--- config.mk ---
export PLATFORM = ihp-sg13g2
export DESIGN_NAME = uart_tx_arb
export DESIGN_NICKNAME = d
export VERILOG_FILES = /design/src/rtl/uart_tx_arb.sv
export SDC_FILE = /design/constraint.sdc
export NUM_CORES = 1
export LEC_CHECK = 0
export BUFFER_PORTS_ARGS = -buffer_cell sg13g2_buf_2
export CORE_MARGIN = 24
export CORE_UTILIZATION = 30
export DETAILED_ROUTE_END_ITERATION = 8
export MAX_ROUTING_LAYER = Metal4
export PLACE_DENSITY = 0.45
export SLEW_MARGIN = 25
export SYNTH_ARGS = -nofsm -noshare
export SYNTH_HDL_FRONTEND = slang
export SYNTH_SLANG_ARGS = --single-unit
--- constraint.sdc ---
create_clock -name clk -period 1.8 [get_ports clk]
set_clock_uncertainty 0.15 [all_clocks]
set_input_delay 0.18 -clock clk [delete_from_list [all_inputs] [get_ports clk]]
set_output_delay 0.18 -clock clk [all_outputs]
set_load 0.1 [all_outputs]
--- src/rtl/uart_tx_arb.sv ---
// ---------------------------------------------------------------------------
// uart_tx_arb
//   Packet-atomic round-robin arbiter sharing one 8N1 UART transmit engine
//   between port A (CPU UART register path) and port B (debug/monitor path).
//   The grant is held until the owner sends a byte marked last, or until the
//   owner leaves its valid low mid-packet for LOCK_TMO consecutive cycles.
//
// Parameters
//   LOCK_TMO    idle SEND cycles tolerated mid-packet before a forced release
//               (1..65535)
//
// Ports
//   clk, reset_n            system clock, async active-low reset
//   a_valid/a_data/a_last   port A byte request, a_ready = byte taken
//   b_valid/b_data/b_last   port B byte request, b_ready = byte taken
//   tx_start, tx_data       one-cycle start pulse and byte to the serializer
//   tx_busy                 serializer busy (rises the cycle after tx_start)
//   grant                   one-hot owner: bit0 = A, bit1 = B, 00 = none
//   timeout_evt             one-cycle pulse on a forced release
// ---------------------------------------------------------------------------
module uart_tx_arb #(
  parameter logic [15:0] LOCK_TMO = 16'd50000
) (
  input  logic       clk,
  input  logic       reset_n,
  input  logic       a_valid,
  input  logic [7:0] a_data,
  input  logic       a_last,
  output logic       a_ready,
  input  logic       b_valid,
  input  logic [7:0] b_data,
  input  logic       b_last,
  output logic       b_ready,
  output logic       tx_start,
  output logic [7:0] tx_data,
  input  logic       tx_busy,
  output logic [1:0] grant,
  output logic       timeout_evt
);

  typedef enum logic [1:0] {IDLE = 2'd0, SEND = 2'd1, START = 2'd2, DRAIN = 2'd3} state_t;
  typedef enum logic {PORT_A = 1'b0, PORT_B = 1'b1} port_t;

  state_t      state, state_nxt;
  port_t       owner, owner_nxt;
  port_t       prio, prio_nxt;
  port_t       pick, other;
  logic [15:0] idle_cnt, idle_cnt_nxt;
  logic        last_q, last_nxt;
  logic [1:0]  grant_nxt;
  logic        tx_start_nxt;
  logic [7:0]  tx_data_nxt;
  logic        timeout_nxt;

  logic        own_valid, own_last;
  logic [7:0]  own_data;
  logic        send_open;

  // Owner-side view of the request so SEND logic is port-agnostic.
  assign own_valid = (owner == PORT_B) ? b_valid : a_valid;
  assign own_data  = (owner == PORT_B) ? b_data  : a_data;
  assign own_last  = (owner == PORT_B) ? b_last  : a_last;

  // Ready derives from registered state only plus tx_busy, so it drops the
  // moment the serializer is busy and never reaches the non-owner.
  assign send_open = (state == SEND) && !tx_busy;
  assign a_ready   = send_open && (owner == PORT_A);
  assign b_ready   = send_open && (owner == PORT_B);

  // IDLE winner: a lone requester wins outright, a tie goes to prio.
  assign pick  = (a_valid && b_valid) ? prio : (b_valid ? PORT_B : PORT_A);
  assign other = (owner == PORT_A) ? PORT_B : PORT_A;

  always_comb begin
    // NOTE: every output of this block gets a default first, so no path can
    // leave a variable unassigned and infer a latch.
    state_nxt    = state;
    owner_nxt    = owner;
    prio_nxt     = prio;
    idle_cnt_nxt = idle_cnt;
    last_nxt     = last_q;
    grant_nxt    = grant;
    tx_start_nxt = 1'b0;
    tx_data_nxt  = tx_data;
    timeout_nxt  = 1'b0;

    unique case (state)
      IDLE: begin
        if (a_valid || b_valid) begin
          owner_nxt    = pick;
          grant_nxt    = (pick == PORT_B) ? 2'b10 : 2'b01;
          idle_cnt_nxt = '0;
          state_nxt    = SEND;
        end
      end

      SEND: begin
        if (own_valid && !tx_busy) begin
          tx_data_nxt  = own_data;
          tx_start_nxt = 1'b1;
          last_nxt     = own_last;
          idle_cnt_nxt = '0;
          state_nxt    = START;
        end else if (!own_valid) begin
          if (idle_cnt == LOCK_TMO - 16'd1) begin
            // Owner stalled mid-packet: drop the lock and hand over priority.
            timeout_nxt  = 1'b1;
            prio_nxt     = other;
            grant_nxt    = 2'b00;
            idle_cnt_nxt = '0;
            state_nxt    = IDLE;
          end else if (idle_cnt != 16'hFFFF) begin
            idle_cnt_nxt = idle_cnt + 16'd1;
          end
        end
      end

      START: begin
        state_nxt = DRAIN;
      end

      DRAIN: begin
        if (!tx_busy) begin
          if (last_q) begin
            prio_nxt  = other;
            grant_nxt = 2'b00;
            state_nxt = IDLE;
          end else begin
            state_nxt = SEND;
          end
        end
      end

      default: state_nxt = IDLE;
    endcase
  end

  // NOTE: every flop here is a control register, not storage, so all of them
  // take the async reset; a reset mid-byte just stops further starts.
  always_ff @(posedge clk or negedge reset_n) begin
    if (!reset_n) begin
      state       <= IDLE;
      owner       <= PORT_A;
      prio        <= PORT_A;
      idle_cnt    <= '0;
      last_q      <= 1'b0;
      grant       <= 2'b00;
      tx_start    <= 1'b0;
      tx_data     <= 8'h00;
      timeout_evt <= 1'b0;
    end else begin
      // NOTE: non-blocking assignments so every flop samples pre-edge values.
      state       <= state_nxt;
      owner       <= owner_nxt;
      prio        <= prio_nxt;
      idle_cnt    <= idle_cnt_nxt;
      last_q      <= last_nxt;
      grant       <= grant_nxt;
      tx_start    <= tx_start_nxt;
      tx_data     <= tx_data_nxt;
      timeout_evt <= timeout_nxt;
    end
  end

endmodule

==> results by stage, run 1 <==
Outcome:
- The flow ran to the end, and the final reports show no timing, DRC or antenna violations.

Pwr:
- The total internal power is 1.75 mW.
- For this design the total switching power over the nets is 1.09 mW.
- The total power after layout is 2.84 mW.
- The power per cell area is 714 nW/µm².
- Per report_power, the sequential group accounts for 47.4% of the total.
- Net switching is 38.4% of the power.
- The worst-case vdd ir drop is 8.44 mV.
- Per report_power, the combinational group accounts for 39.0% of the total.
- Per report_power, the clock group accounts for 13.7% of the total.
- The analysis attributes to cell leakage a power of 444 nW.

Worst hold path:
- Counting instances, the worst hold path has a depth of 3.
- The end point of the worst hold path is tx_data[7].
- The startpoint identified for the worst hold timing path is a_data[7].
- The worst hold path belongs to the class in2reg.

Synthesis:
- The mean post-synth cell area is 15.2 µm².
- The synthesized design devotes to its leading area cell type 47.8% of total area.
- The register area share after synthesis is 47.8%.
- Yosys attributes the largest share of cell area to sg13g2_dfrbpq_1, sg13g2_o21ai_1, sg13g2_a21oi_1.
- The cell area after technology mapping is 3380 µm².
- Counting every net in the synthesized netlist gives 246.
- For this run, the number of Yosys warnings is 1.
- The count of distinct cell types in the synthesized netlist is 26.
- Counting flops and latches in the post-synthesis netlist gives 33.
- The post-synthesis cell count is 223.
- The synthesized design spends more area on one cell type than any other, namely sg13g2_dfrbpq_1.
- Yosys instantiated no cell more often than sg13g2_dfrbpq_1.
- The most used flip-flop cell after synthesis is sg13g2_dfrbpq_1.
- The commonest cells after synthesis are sg13g2_dfrbpq_1, sg13g2_o21ai_1, sg13g2_a21oi_1, sg13g2_nand2_1, sg13g2_nor2_1.

Die:
- In this run the standard cell core region covers 10800 µm².
- The vertical extent of the die is 154 µm.
- The number of well-tap cells placed is 0.
- The die footprint is 23800 µm².
- The cell row count is 27.
- The initial utilization of the core area, before any placement, comes to 31.2%.
- The horizontal extent of the die is 154 µm.
- The I/O pin count is 37.

Clocking:
- Once the clock tree was built, the resizer swapped 0 gates to a different size.
- The deepest clock path buffer count is 2.
- The post-CTS setup buffer count is 0.
- The H-tree was split into 3 levels.
- The tree is rooted in a sg13g2_buf_4.
- Buffers inserted to repair hold after CTS numbered 2.
- After clock tree synthesis, the clock-pin slew on the worst setup and hold paths is 0.04 ns.
- The insertion delay to the later sink of the worst-skew pair is 0.23 ns.
- TritonCTS built the clock tree.
- The number of sinks handled by clock tree synthesis is 33.
- The number of buffers created by CTS is 9.

Worst setup path:
- For flop-to-flop paths, the worst setup slack is 0.16 ns.
- Data arrives at the worst endpoint at 1.60 ns.
- The required arrival time at the worst endpoint is 1.76 ns.
- Tracing the worst setup path back leads to its startpoint at idle_cnt[11].
- The logic depth of the worst register-to-register path is 6.
- The type of the worst setup path is reg2reg.
- STA classifies the critical path endpoint as a flop.
- The maximum fanout along the worst path is 7.
- The critical path startpoint category is a flop.
- The endpoint of the worst register-to-register path is idle_cnt[4].
- In this run the critical register-to-register path is launched from idle_cnt[11].

Placed design:
- At the end of routability-driven placement, the weighted congestion stood at 0.641.
- The placed instances occupy a cell area of 3750 µm².
- In this run the tool buffered the top-level ports with 36 buffer cells.
- The estimated wirelength of the detail-placed design is 5590 µm.

Route:
- Detailed routing placed a total of 3520 µm of wire on Metal3.
- In the detailed route, the total length drawn on Metal4 is 65 µm.
- Dividing the detail-routed via count by the number of cells gives 6.11.
- In the final routing, the length of wire on Metal2 measures 3700 µm.
- The detailed router finished its first iteration with 83 violations.
- In the routed design, unresolved DRC markers number 0.
- Summed over all layers, the routed wires come to 7280 µm.
- The count of nets left with antenna violations after detail routing is 0.
- The total vias in the final route is 1755.
- The length of the first detailed-routing pass in iterations is 4.
- After detailed routing, the average wire length per cell comes to 25.4 µm.

Timing:
- The period utilization is 91.3%.
- The max-fanout violation count is 0.
- Setup repair after global routing left no endpoint under its margin.
- The worst max-slew margin expressed relative to the limit is 84.5%.
- After routing, the total negative slack on setup checks comes to 0 ns.
- The number of slew-limit violations in the final report was 0.
- The number of hold violations in the final report was 0.
- After layout, the minimum clock period comes to 1.64 ns.
- Based on the critical path, the design can be clocked at up to 609 MHz.
- For the pin with the worst max-slew slack, the measured transition is 0.390 ns.
- Setup violations remaining at the end of the flow were counted as 0.

Finish:
- The number of nets in the finished design is 305.
- The share of cells above drive strength 1 is 16.4%.
- The count of fill cells added during filler insertion is 707.
- The growth of design area from synthesis to finish is 17.4%.
- The final cell area excluding filler cells is 3970 µm².
- The repair_antennas step left the layout with diodes totalling 0.

Global routing:
- Global routing consumed, over all layers together, 6.24% of the routing resources.
- The first global-routing pass estimated 11700 µm of wire.
- The largest net degree at the start of global routing is 9.
- The initial antenna violation count is 0.
- Global routing finished with a remaining overflow of 0.
- The number of global-route vias before repair is 1895.

Job:
- The count of maximum capacitance violations is 0.
[layout by cell type, fill, tap and decap left out, types with 6 or more instances in the layout]
cell	instances
sg13g2_buf_2	37
sg13g2_dfrbpq_1	33
sg13g2_o21ai_1	31
sg13g2_a21oi_1	26
sg13g2_nand2_1	21
sg13g2_inv_1	20
sg13g2_buf_1	19
sg13g2_nor2_1	16
sg13g2_and2_1	12
sg13g2_nand3_1	10
sg13g2_buf_4	9
sg13g2_nand3b_1	7
sg13g2_nand4_1	6
[flip-flops by register name, summed over array words and instances (netlist names)]
signal       cells
state            2
tx_start         1
last_q           1
tx_data          8
owner            1
grant            2
idle_cnt        16
prio             1
timeout_evt      1
[layout make-up]
class | count | area [µm²] | area share [%]
inverter | 13 | 70.8 | 1.78
clock inverter | 7 | 38.1 | 0.960
multi-input combinational | 166 | 1590 | 40.1
timing repair buffer | 59 | 523 | 13.2
clock buffer | 9 | 131 | 3.29
sequential | 33 | 1620 | 40.7
[worst max-delay path by stage]
stage,endpoint,cells past startpoint
6_report,idle_cnt[4],6
3_5_place_dp,idle_cnt[4],6
3_3_place_gp,idle_cnt[4],6
4_1_cts,idle_cnt[4],6
2_1_floorplan,b_ready,3
5_1_grt,idle_cnt[4],6
[per-layer routing]
| metal | up-vias | share of wire (%) | GRT usage, % |
|---|---|---|---|
| Metal4 | 0 | 0.89 | 0 |
| Metal3 | 14 | 48 | 7.49 |
| Metal1 | 941 | - | - |
| Metal2 | 800 | 51 | 10.9 |
| Metal5 | - | 0 | - |
[metrics by stage]
step / setup slack, ns / std cells / hold slack (ns) / utilization (%)
after floorplan: 0.143 / 223 / 0.113 / -
after global placement: 0.198 / 268 / 0.121 / 34.6
after detailed placement: 0.192 / 268 / 0.128 / 34.6
after CTS: 0.175 / 286 / 0.00338 / 36.5
after global routing: 0.0499 / 287 / 0.000193 / 36.7
final: 0.157 / 287 / 0.0121 / 36.7
[power groups by stage]
stage	registers (mW)	clock network [mW]	logic [mW]
3_5_place_dp	1.35	0	1.11
3_3_place_gp	1.35	0	1.12
2_1_floorplan	1.67	0	0.512
4_1_cts	1.34	0.405	1.12
5_1_grt	1.36	0.444	1.21
6_report	1.34	0.387	1.10
[worst max-delay path, stage by stage (launching register included)]
cell and delay (ns):
sg13g2_dfrbpq_1 0.24, sg13g2_nand4_1 0.29, sg13g2_or4_1 0.36, sg13g2_o21ai_1 0.14, sg13g2_buf_1 0.15, sg13g2_a21oi_1 0.07, sg13g2_o21ai_1 0.10
[logic make-up (layout without fill, tap and decap cells)]
kind of cell	Yosys count	count (layout)	synth area share (%)
and+or+nand+nor	96	96	26.5
AOI/OAI and AO/OA	67	67	18.9
DFF	33	33	47.8
buffers and inverters	24	88	5.15
muxes	3	3	1.61
No activity file was read; power rests on OpenSTA's default activity.
==> run 2, diff against run 1 <==
--- a/config.mk
+++ b/config.mk
@@ -11,6 +11,7 @@
 export DETAILED_ROUTE_END_ITERATION = 8
 export MAX_ROUTING_LAYER = Metal4
 export PLACE_DENSITY = 0.45
+export SETUP_SLACK_MARGIN = 0.05
 export SLEW_MARGIN = 25
 export SYNTH_ARGS = -nofsm -noshare
 export SYNTH_HDL_FRONTEND = slang
==> constraint.sdc (replaced) <==
create_clock -name clk -period 1.8 [get_ports clk]
set_clock_uncertainty 0.15 [all_clocks]
set_input_delay 0.18 -clock clk [delete_from_list [all_inputs] [get_ports clk]]
set_output_delay 0.18 -clock clk [all_outputs]
set_load 0.01 [all_outputs]
==> run 2 against run 1 <==
Combinational power decreased by 33%. Critical path depth unchanged. Wire length increased by 0.48%. Largest cell class unchanged. First-iteration DRC count increased by 13%. Worst hold slack got worse by 0.00071 ns.
==> results by stage, run 2 (same netlist as run 1, synthesis figures left out) <==
Outcome:
- The run finished with clean final reports.

Clocking:
- The insertion delay to the later sink of the worst-skew pair is 0.23 ns (about the same).
- The CTS tree is done.
- The count of instances resized after the clock tree is built was 0 (unchanged).
- The number of buffers created by CTS is 9 (unchanged).
- The deepest clock path buffer count is 2 (unchanged).
- The clock transition at the registers of the reported paths is 0.04 ns (about the same).
- The number of sinks handled by clock tree synthesis is 33 (unchanged).
- The number of hold-repair buffers added at the cts stage was 0 (-2).
- The clock tree root driver cell is sg13g2_buf_4.
- The post-CTS setup buffer count was 0 (unchanged).
- The maximum level of the CTS H-tree is 3 (unchanged).

Worst hold path:
- The worst hold path belongs to the class in2reg.
- The worst min-delay path startpoint is a_data[1].

Timing:
- Setup repair after global routing left no endpoint under its margin.
- The number of hold violations in the final report is 0 (unchanged).
- The highest clock rate was 621 MHz (+2.0%).
- The period utilization is 89.5% (-1.8 points).
- The count of endpoints failing setup in the final report is 0 (unchanged).
- The worst max-slew margin expressed relative to the limit was 83.6% (-0.83 points).
- The max-fanout violation count is 0 (unchanged).
- The setup total negative slack is 0 ns (unchanged).
- The transition time of the tightest slew-check pin was 0.411 ns (+0.0208 ns).
- The post-route worst hold slack was 0.0114 ns (-0.000708 ns).
- The final critical path time including I/O delays and setup was 1.61 ns (-0.0321 ns).
- The number of slew-limit violations in the final report is 0 (unchanged).

Worst setup path:
- The maximum single-stage delay on the critical path was 0.35 ns (about the same).
- The slowest stage of the critical path belongs to the cell sg13g2_or4_1.
- The cell depth of the worst setup path is 6 (unchanged).
- Traced cell by cell, the critical path runs through nand4_1 > or4_1 > o21ai_1 > buf_1 > a21oi_1 > o21ai_1.
- The beginning of the critical path is idle_cnt[11].
- The cell occurring most often along the worst timing path is sg13g2_o21ai_1.
- The startpoint identified for the worst register-to-register timing path is idle_cnt[11].
- STA classifies the critical path startpoint as a flop.
- STA classifies the critical path endpoint as a flop.
- The cell family contributing the most delay on the critical path is simple AND/OR/NAND/NOR gates.
- The most critical setup path has its endpoint at idle_cnt[4].
- The required arrival time at the worst endpoint came to 1.75 ns (about the same).
- The worst-case register-to-register setup slack was 0.19 ns (+0.03 ns).
- The logic depth of the worst register-to-register path came to 6 (unchanged).
- The critical path arrival is 1.56 ns (-0.04 ns).
- The endpoint of the worst register-to-register path is idle_cnt[4].
- The maximum fanout along the worst path was 7 (unchanged).
- The setup path with the least slack is of type reg2reg.
- The count of buffering cells on the critical path with inverters included is 1 (unchanged).

Pwr:
- The worst-case vdd ir drop was 6.53 mV (-23%).
- The power per cell area came to 626 nW/µm² (-12%).
- The reported leakage power is 441 nW (-0.54%).
- The total power after layout is 2.47 mW (-13%).

Placed design:
- The final weighted congestion of routability-driven global placement is 0.640 (-0.28%).
- The estimated wirelength of the detail-placed design was 5620 µm (+0.54%).
- The number of I/O port buffers was 36 (unchanged).

Finish:
- Compared with the post-synthesis result, the final layout area differs by 16.4%.
- idle_cnt holds more flip-flops than any other register.
- The area of the multi-input gates came to 1590 µm² (unchanged).
- The share of cells above drive strength 1 is 16.5% (+0.11 points).
- The largest registers in the layout are idle_cnt (16), tx_data (8).
- The flip-flop count of the largest register after layout is 16 (unchanged).
- The antenna diode instance count is 0 (unchanged).
- The count of fill cells added during filler insertion is 725 (+2.5%).
- The number of nets in the finished design is 303 (-0.66%).
- The library cell used most frequently in the layout, excluding fill and tap cells, is sg13g2_buf_2.
- The area used by sequential logic in the layout was 1620 µm² (unchanged).
- The library cells used most frequently in the layout, excluding fill and tap cells, are sg13g2_buf_2, sg13g2_dfrbpq_1, sg13g2_o21ai_1.

Die:
- The floorplan core area is 10800 µm² (unchanged).
- The I/O pin count is 37 (unchanged).
- The die footprint was 23800 µm² (unchanged).
- The vertical extent of the die is 154 µm (unchanged).
- The initial core utilization is 31.2% (unchanged).
- The number of well-tap cells placed is 0 (unchanged).
- The cell row count came to 27 (unchanged).
- The horizontal extent of the die was 154 µm (unchanged).

Route:
- The sum of Metal3 wire segment lengths after detailed routing was 3550 µm (+0.94%).
- The total length of routed wires was 7320 µm (+0.48%).
- The total vias in the final route came to 1698 (-3.2%).
- The average vias per placed instance is 5.96 (-2.6%).
- The count of nets left with antenna violations after detail routing is 0 (unchanged).
- The detail-routed net length per standard cell is 25.7 µm (+1.2%).
- The length of the first detailed-routing pass in iterations came to 4 (unchanged).
- The Metal2 routed wirelength after detailed routing is 3720 µm (+0.68%).
- The Metal4 layer wire length in the routed design was 43 µm (-34%).
- The initial DRC count came to 94 (+13%).
- The number of design rule violations left after detail routing is 0 (unchanged).

Global routing:
- The initial antenna violation count is 0 (unchanged).
- The number of global-route vias before repair is 1827 (-3.6%).
- The largest net degree at the start of global routing is 9 (unchanged).
- The overflow left after global routing is 0 (unchanged).
- The total global-route track usage came to 6.22% (-0.023 points).
- The wire length of the first global-routing pass came to 11600 µm (-1.1%).

Job:
- The count of maximum capacitance violations was 0 (unchanged).
[run 2: cell types whose count changed in the layout (fill, tap and decap cells not counted), sizes merged]
cell | before | now
dlygate4sd3 | 3 | 1
[run 2: how the worst min path moves through the flow]
stage | endpoint | depth (start not counted)
after floorplan | last_q | 2
after global placement | tx_data[0] | 2
after detailed placement | tx_data[6] | 2
after CTS | tx_data[6] | 3
after global routing | tx_data[7] | 3
final | tx_data[1] | 3
[run 2: layer usage]
metal   up-vias  share of wire [%]  global-route usage (%)
Metal5        -                  0                       -
Metal4        0               0.59                       0
Metal3       13                 49                    7.77
Metal2      751                 51                    10.4
Metal1      934                  -                       -
[run 2: power by group]
| group | internal (mW) | switching (mW) |
|---|---|---|
| clock | 0.195 | 0.195 |
| combinational | 0.300 | 0.436 |
| sequential | 1.25 | 0.0926 |
[run 2: layout make-up]
cell class              instances  share of cell area [%]
flip-flops and latches         33                    41.1
multi-input cells             166                    40.4
repair buffers                 57                    12.4
clock buffers                   9                    3.32
inverters                      13                    1.80
clock inverters                 7                   0.968
[run 2: worst register-to-register path, delay by kind of cell, from the launching register on]
family / cells / stage delay, ns
buffers and inverters: 1 / 0.15
AOI/OAI and AO/OA: 3 / 0.30
DFF: 1 / 0.24
and+or+nand+nor: 2 / 0.64
[run 2: per-stage QoR]
| step | util, % | setup WS (ns) | cell area (µm²) | instances |
|---|---|---|---|---|
| 4_1_cts | 36.2 | 0.185 | 3920 | 284 |
| 3_3_place_gp | 34.6 | 0.193 | 3750 | 268 |
| 3_5_place_dp | 34.6 | 0.213 | 3750 | 268 |
| 5_1_grt | 36.3 | 0.0527 | 3940 | 285 |
| 2_1_floorplan | - | 0.401 | 3380 | 223 |
| 6_report | 36.3 | 0.189 | 3940 | 285 |
==> run 3, diff against run 2 <==
--- a/config.mk
+++ b/config.mk
@@ -5,7 +5,7 @@
 export SDC_FILE = /design/constraint.sdc
 export NUM_CORES = 1
 export LEC_CHECK = 0
-export BUFFER_PORTS_ARGS = -buffer_cell sg13g2_buf_2
+export BUFFER_PORTS_ARGS = -buffer_cell sg13g2_buf_4
 export CORE_MARGIN = 24
 export CORE_UTILIZATION = 30
 export DETAILED_ROUTE_END_ITERATION = 8
==> run 3 against run 2 <==
Combinational power up 12%. Die area unchanged. Cell area up 5.7%. Worst hold slack better by 0.0071 ns. Largest cell class unchanged. Utilization up 2.1 points. Critical path type unchanged. Sequential power about the same. Critical endpoint unchanged. Sequential share of layout area down 2.2 points. Largest power group unchanged. Wire length up 2.7%.
==> results by stage, run 3 (same netlist as run 1, synthesis figures left out) <==
Pwr:
- The reported net switching power is 751 µW (+3.8%).
- The reported leakage power is 435 nW (-1.5%).
- The sequential power share is 52.4% (-1.9 points).
- The worst-case vdd ir drop came to 5.48 mV (-16%).
- The relative contribution of combinational cells to total power is 32.1% (+2.2 points).
- The power per cell area is 616 nW/µm² (-1.6%).
- The total internal power was 1.81 mW (+4.1%).
- The clock network fraction of total power is 15.5% (-0.3 points).
- The switching power as a share of total power came to 29.3% (-0.070 points).

Job:
- The count of maximum capacitance violations is 0 (unchanged).

Worst setup path:
- The cell occurring most often along the worst timing path is sg13g2_o21ai_1.
- The maximum fanout along the worst path is 7 (unchanged).
- Grouping stages by cell kind, the critical path spends the most delay in simple AND/OR/NAND/NOR gates.
- STA classifies the critical path startpoint as a flop.
- The logic depth of the worst register-to-register path is 6 (unchanged).
- The worst setup path is of the reg2reg kind.
- In this run the critical register-to-register path is captured at idle_cnt[4].
- The maximum single-stage delay on the critical path is 0.34 ns (about the same).
- Walking the worst path, the cells encountered are nand4_1 > or4_1 > o21ai_1 > buf_1 > a21oi_1 > o21ai_1.
- The required arrival time at the worst endpoint is 1.75 ns (about the same).
- The count of buffering cells on the critical path with inverters included is 1 (unchanged).
- The critical path arrival is 1.47 ns (-0.09 ns).
- The worst-case register-to-register setup slack came to 0.28 ns (+0.09 ns).
- The slowest stage of the critical path is the sg13g2_or4_1 cell.
- The critical path capture point type is a flop.
- The worst register-to-register path begins at idle_cnt[15].

Clocking:
- TritonCTS built the clock tree.
- The deepest clock path buffer count is 2 (unchanged).
- The number of sinks handled by clock tree synthesis is 33 (unchanged).
- The count of instances resized after the clock tree is built is 0 (unchanged).
- The number of buffers created by CTS was 9 (unchanged).
- The clock transition at the registers of the reported paths was 0.05 ns (about the same).
- The maximum level of the CTS H-tree is 3 (unchanged).
- The insertion delay to the later sink of the worst-skew pair was 0.23 ns (about the same).
- The clock tree root driver cell is sg13g2_buf_4.

Timing:
- The max-fanout violation count came to 0 (unchanged).
- Setup repair after global routing left no endpoint under its margin.
- The count of endpoints failing setup in the final report is 0 (unchanged).
- The worst setup margin is 0.279 ns (+0.0895 ns).
- The transition time of the tightest slew-check pin is 0.318 ns (-0.0924 ns).
- The number of slew-limit violations in the final report was 0 (unchanged).
- The worst max-slew margin expressed relative to the limit came to 87.3% (+3.7 points).
- The final critical path time including I/O delays and setup was 1.52 ns (-0.0895 ns).
- The period utilization is 84.5% (-5.0 points).
- The setup total negative slack is 0 ns (unchanged).
- The number of hold violations in the final report is 0 (unchanged).
- The highest clock rate came to 657 MHz (+5.9%).
- The post-route worst hold slack is 0.0185 ns (+0.00710 ns).

Finish:
- Leaving out fill and tap cells, the most frequent cells in the layout are sg13g2_buf_4, sg13g2_dfrbpq_1, sg13g2_o21ai_1.
- idle_cnt holds more flip-flops than any other register.
- The growth of design area from synthesis to finish is 23.1%.
- The share of cells above drive strength 1 came to 16.4% (-0.11 points).
- In the final layout, the registers with the most flip-flops are idle_cnt (16), tx_data (8).
- The flip-flop count of the largest register after layout was 16 (unchanged).
- The number of nets in the finished design came to 305 (+0.66%).
- The antenna diode instance count is 0 (unchanged).
- The library cell used most frequently in the layout, excluding fill and tap cells, is sg13g2_buf_4.

Outcome:
- The run finished with clean final reports.

Route:
- The length of the first detailed-routing pass in iterations is 4 (unchanged).
- The total length of routed wires came to 7520 µm (+2.7%).
- The total vias in the final route was 1726 (+1.6%).
- The initial DRC count is 72 (-23%).
- The number of design rule violations left after detail routing was 0 (unchanged).
- The detail-routed net length per standard cell is 26.2 µm (+2.0%).
- The count of nets left with antenna violations after detail routing was 0 (unchanged).
- The average vias per placed instance is 6.01 (+0.94%).

Die:
- The initial core utilization was 31.2% (unchanged).
- The vertical extent of the die came to 154 µm (unchanged).
- The number of well-tap cells placed is 0 (unchanged).
- The horizontal extent of the die is 154 µm (unchanged).
- The cell row count is 27 (unchanged).
- The die footprint is 23800 µm² (unchanged).
- The I/O pin count is 37 (unchanged).
- The floorplan core area is 10800 µm² (unchanged).

Global routing:
- The wire length of the first global-routing pass is 12300 µm (+5.8%).
- The largest net degree at the start of global routing is 9 (unchanged).
- The Metal4 routing resource usage after global routing is 0% (unchanged).
- In this run the most used layer during global routing was Metal2.
- The initial antenna violation count is 0 (unchanged).
- The overflow left after global routing is 0 (unchanged).
- The total global-route track usage is 6.41% (+0.19 points).
- The number of global-route vias before repair is 1919 (+5.0%).
- The Metal2 capacity usage during global routing was 10.8% (+0.38 points).
- The Metal3 usage in global routing was 7.95% (+0.18 points).

Worst hold path:
- The worst hold path terminates at tx_data[0].
- The worst hold path begins at a_data[0].
- The instance count along the most critical hold path is 3 (unchanged).
- The path class of the tightest hold or removal check is in2reg.

Placed design:
- The estimated wirelength of the detail-placed design came to 5840 µm (+3.8%).
- The final weighted congestion of routability-driven global placement is 0.620 (-3.0%).
- The number of I/O port buffers is 36 (unchanged).
- The worst setup timing slack at the placement stage is 0.213 ns (-0.0000360 ns).
==> run 3: cell count changes in the layout (fill, tap and decap cells not counted), sizes merged <==
cell / change
buf: +2
==> run 3: worst max path at each step <==
| stage | depth (start not counted) | endpoint | from |
|---|---|---|---|
| final | 6 | idle_cnt[4] | idle_cnt[15] |
| after detailed placement | 6 | idle_cnt[4] | idle_cnt[0] |
| after global routing | 6 | idle_cnt[4] | idle_cnt[15] |
| after global placement | 6 | idle_cnt[4] | idle_cnt[12] |
| after floorplan | 7 | idle_cnt[4] | idle_cnt[0] |
| after CTS | 6 | idle_cnt[4] | idle_cnt[0] |
==> run 3: layout make-up <==
class                      instances  area [µm²]
clock buffer                       9         131
clock inverter                     7        38.1
fill                             713        6670
inverter                          13        70.8
multi-input combinational        166        1590
sequential                        33        1620
timing repair buffer              59         715
==> run 3: per-layer routing <==
metal	vias up	wire length, µm	share of wire, %
Metal1	940	-	-
Metal2	774	3920	52
Metal3	12	3580	48
Metal4	0	24	0.32
Metal5	-	0	0
==> run 3: stage by stage <==
stage,cells,cell area [µm²],power [mW],utilization [%]
floorplan,223,3380,1.81,-
global placement,267,3950,2.19,36.5
detailed placement,267,3950,2.19,36.5
CTS,284,4140,2.59,38.2
global route,287,4160,2.73,38.4
finish,287,4160,2.56,38.4
==> run 3: worst reg2reg max path, delay by kind of cell, from the launching register on <==
family / cells / stage delay, ns
compound gates: 3 / 0.31
flops: 1 / 0.22
simple gates: 2 / 0.57
buf+inv: 1 / 0.15
==> run 3: power by group through the flow <==
stage | logic (mW) | clock network [mW] | registers (mW)
6_report | 0.822 | 0.398 | 1.34
5_1_grt | 0.921 | 0.448 | 1.36
4_1_cts | 0.831 | 0.411 | 1.35
3_5_place_dp | 0.830 | 0 | 1.36
3_3_place_gp | 0.831 | 0 | 1.36
2_1_floorplan | 0.469 | 0 | 1.35
==> run 3: repair_timing <==
item                                    4_1_cts  5_1_grt
endpoints found under the hold margin         1        0
hold buffers                                  1        0
endpoints found under the setup margin        0        1
setup buffers                                 0        3
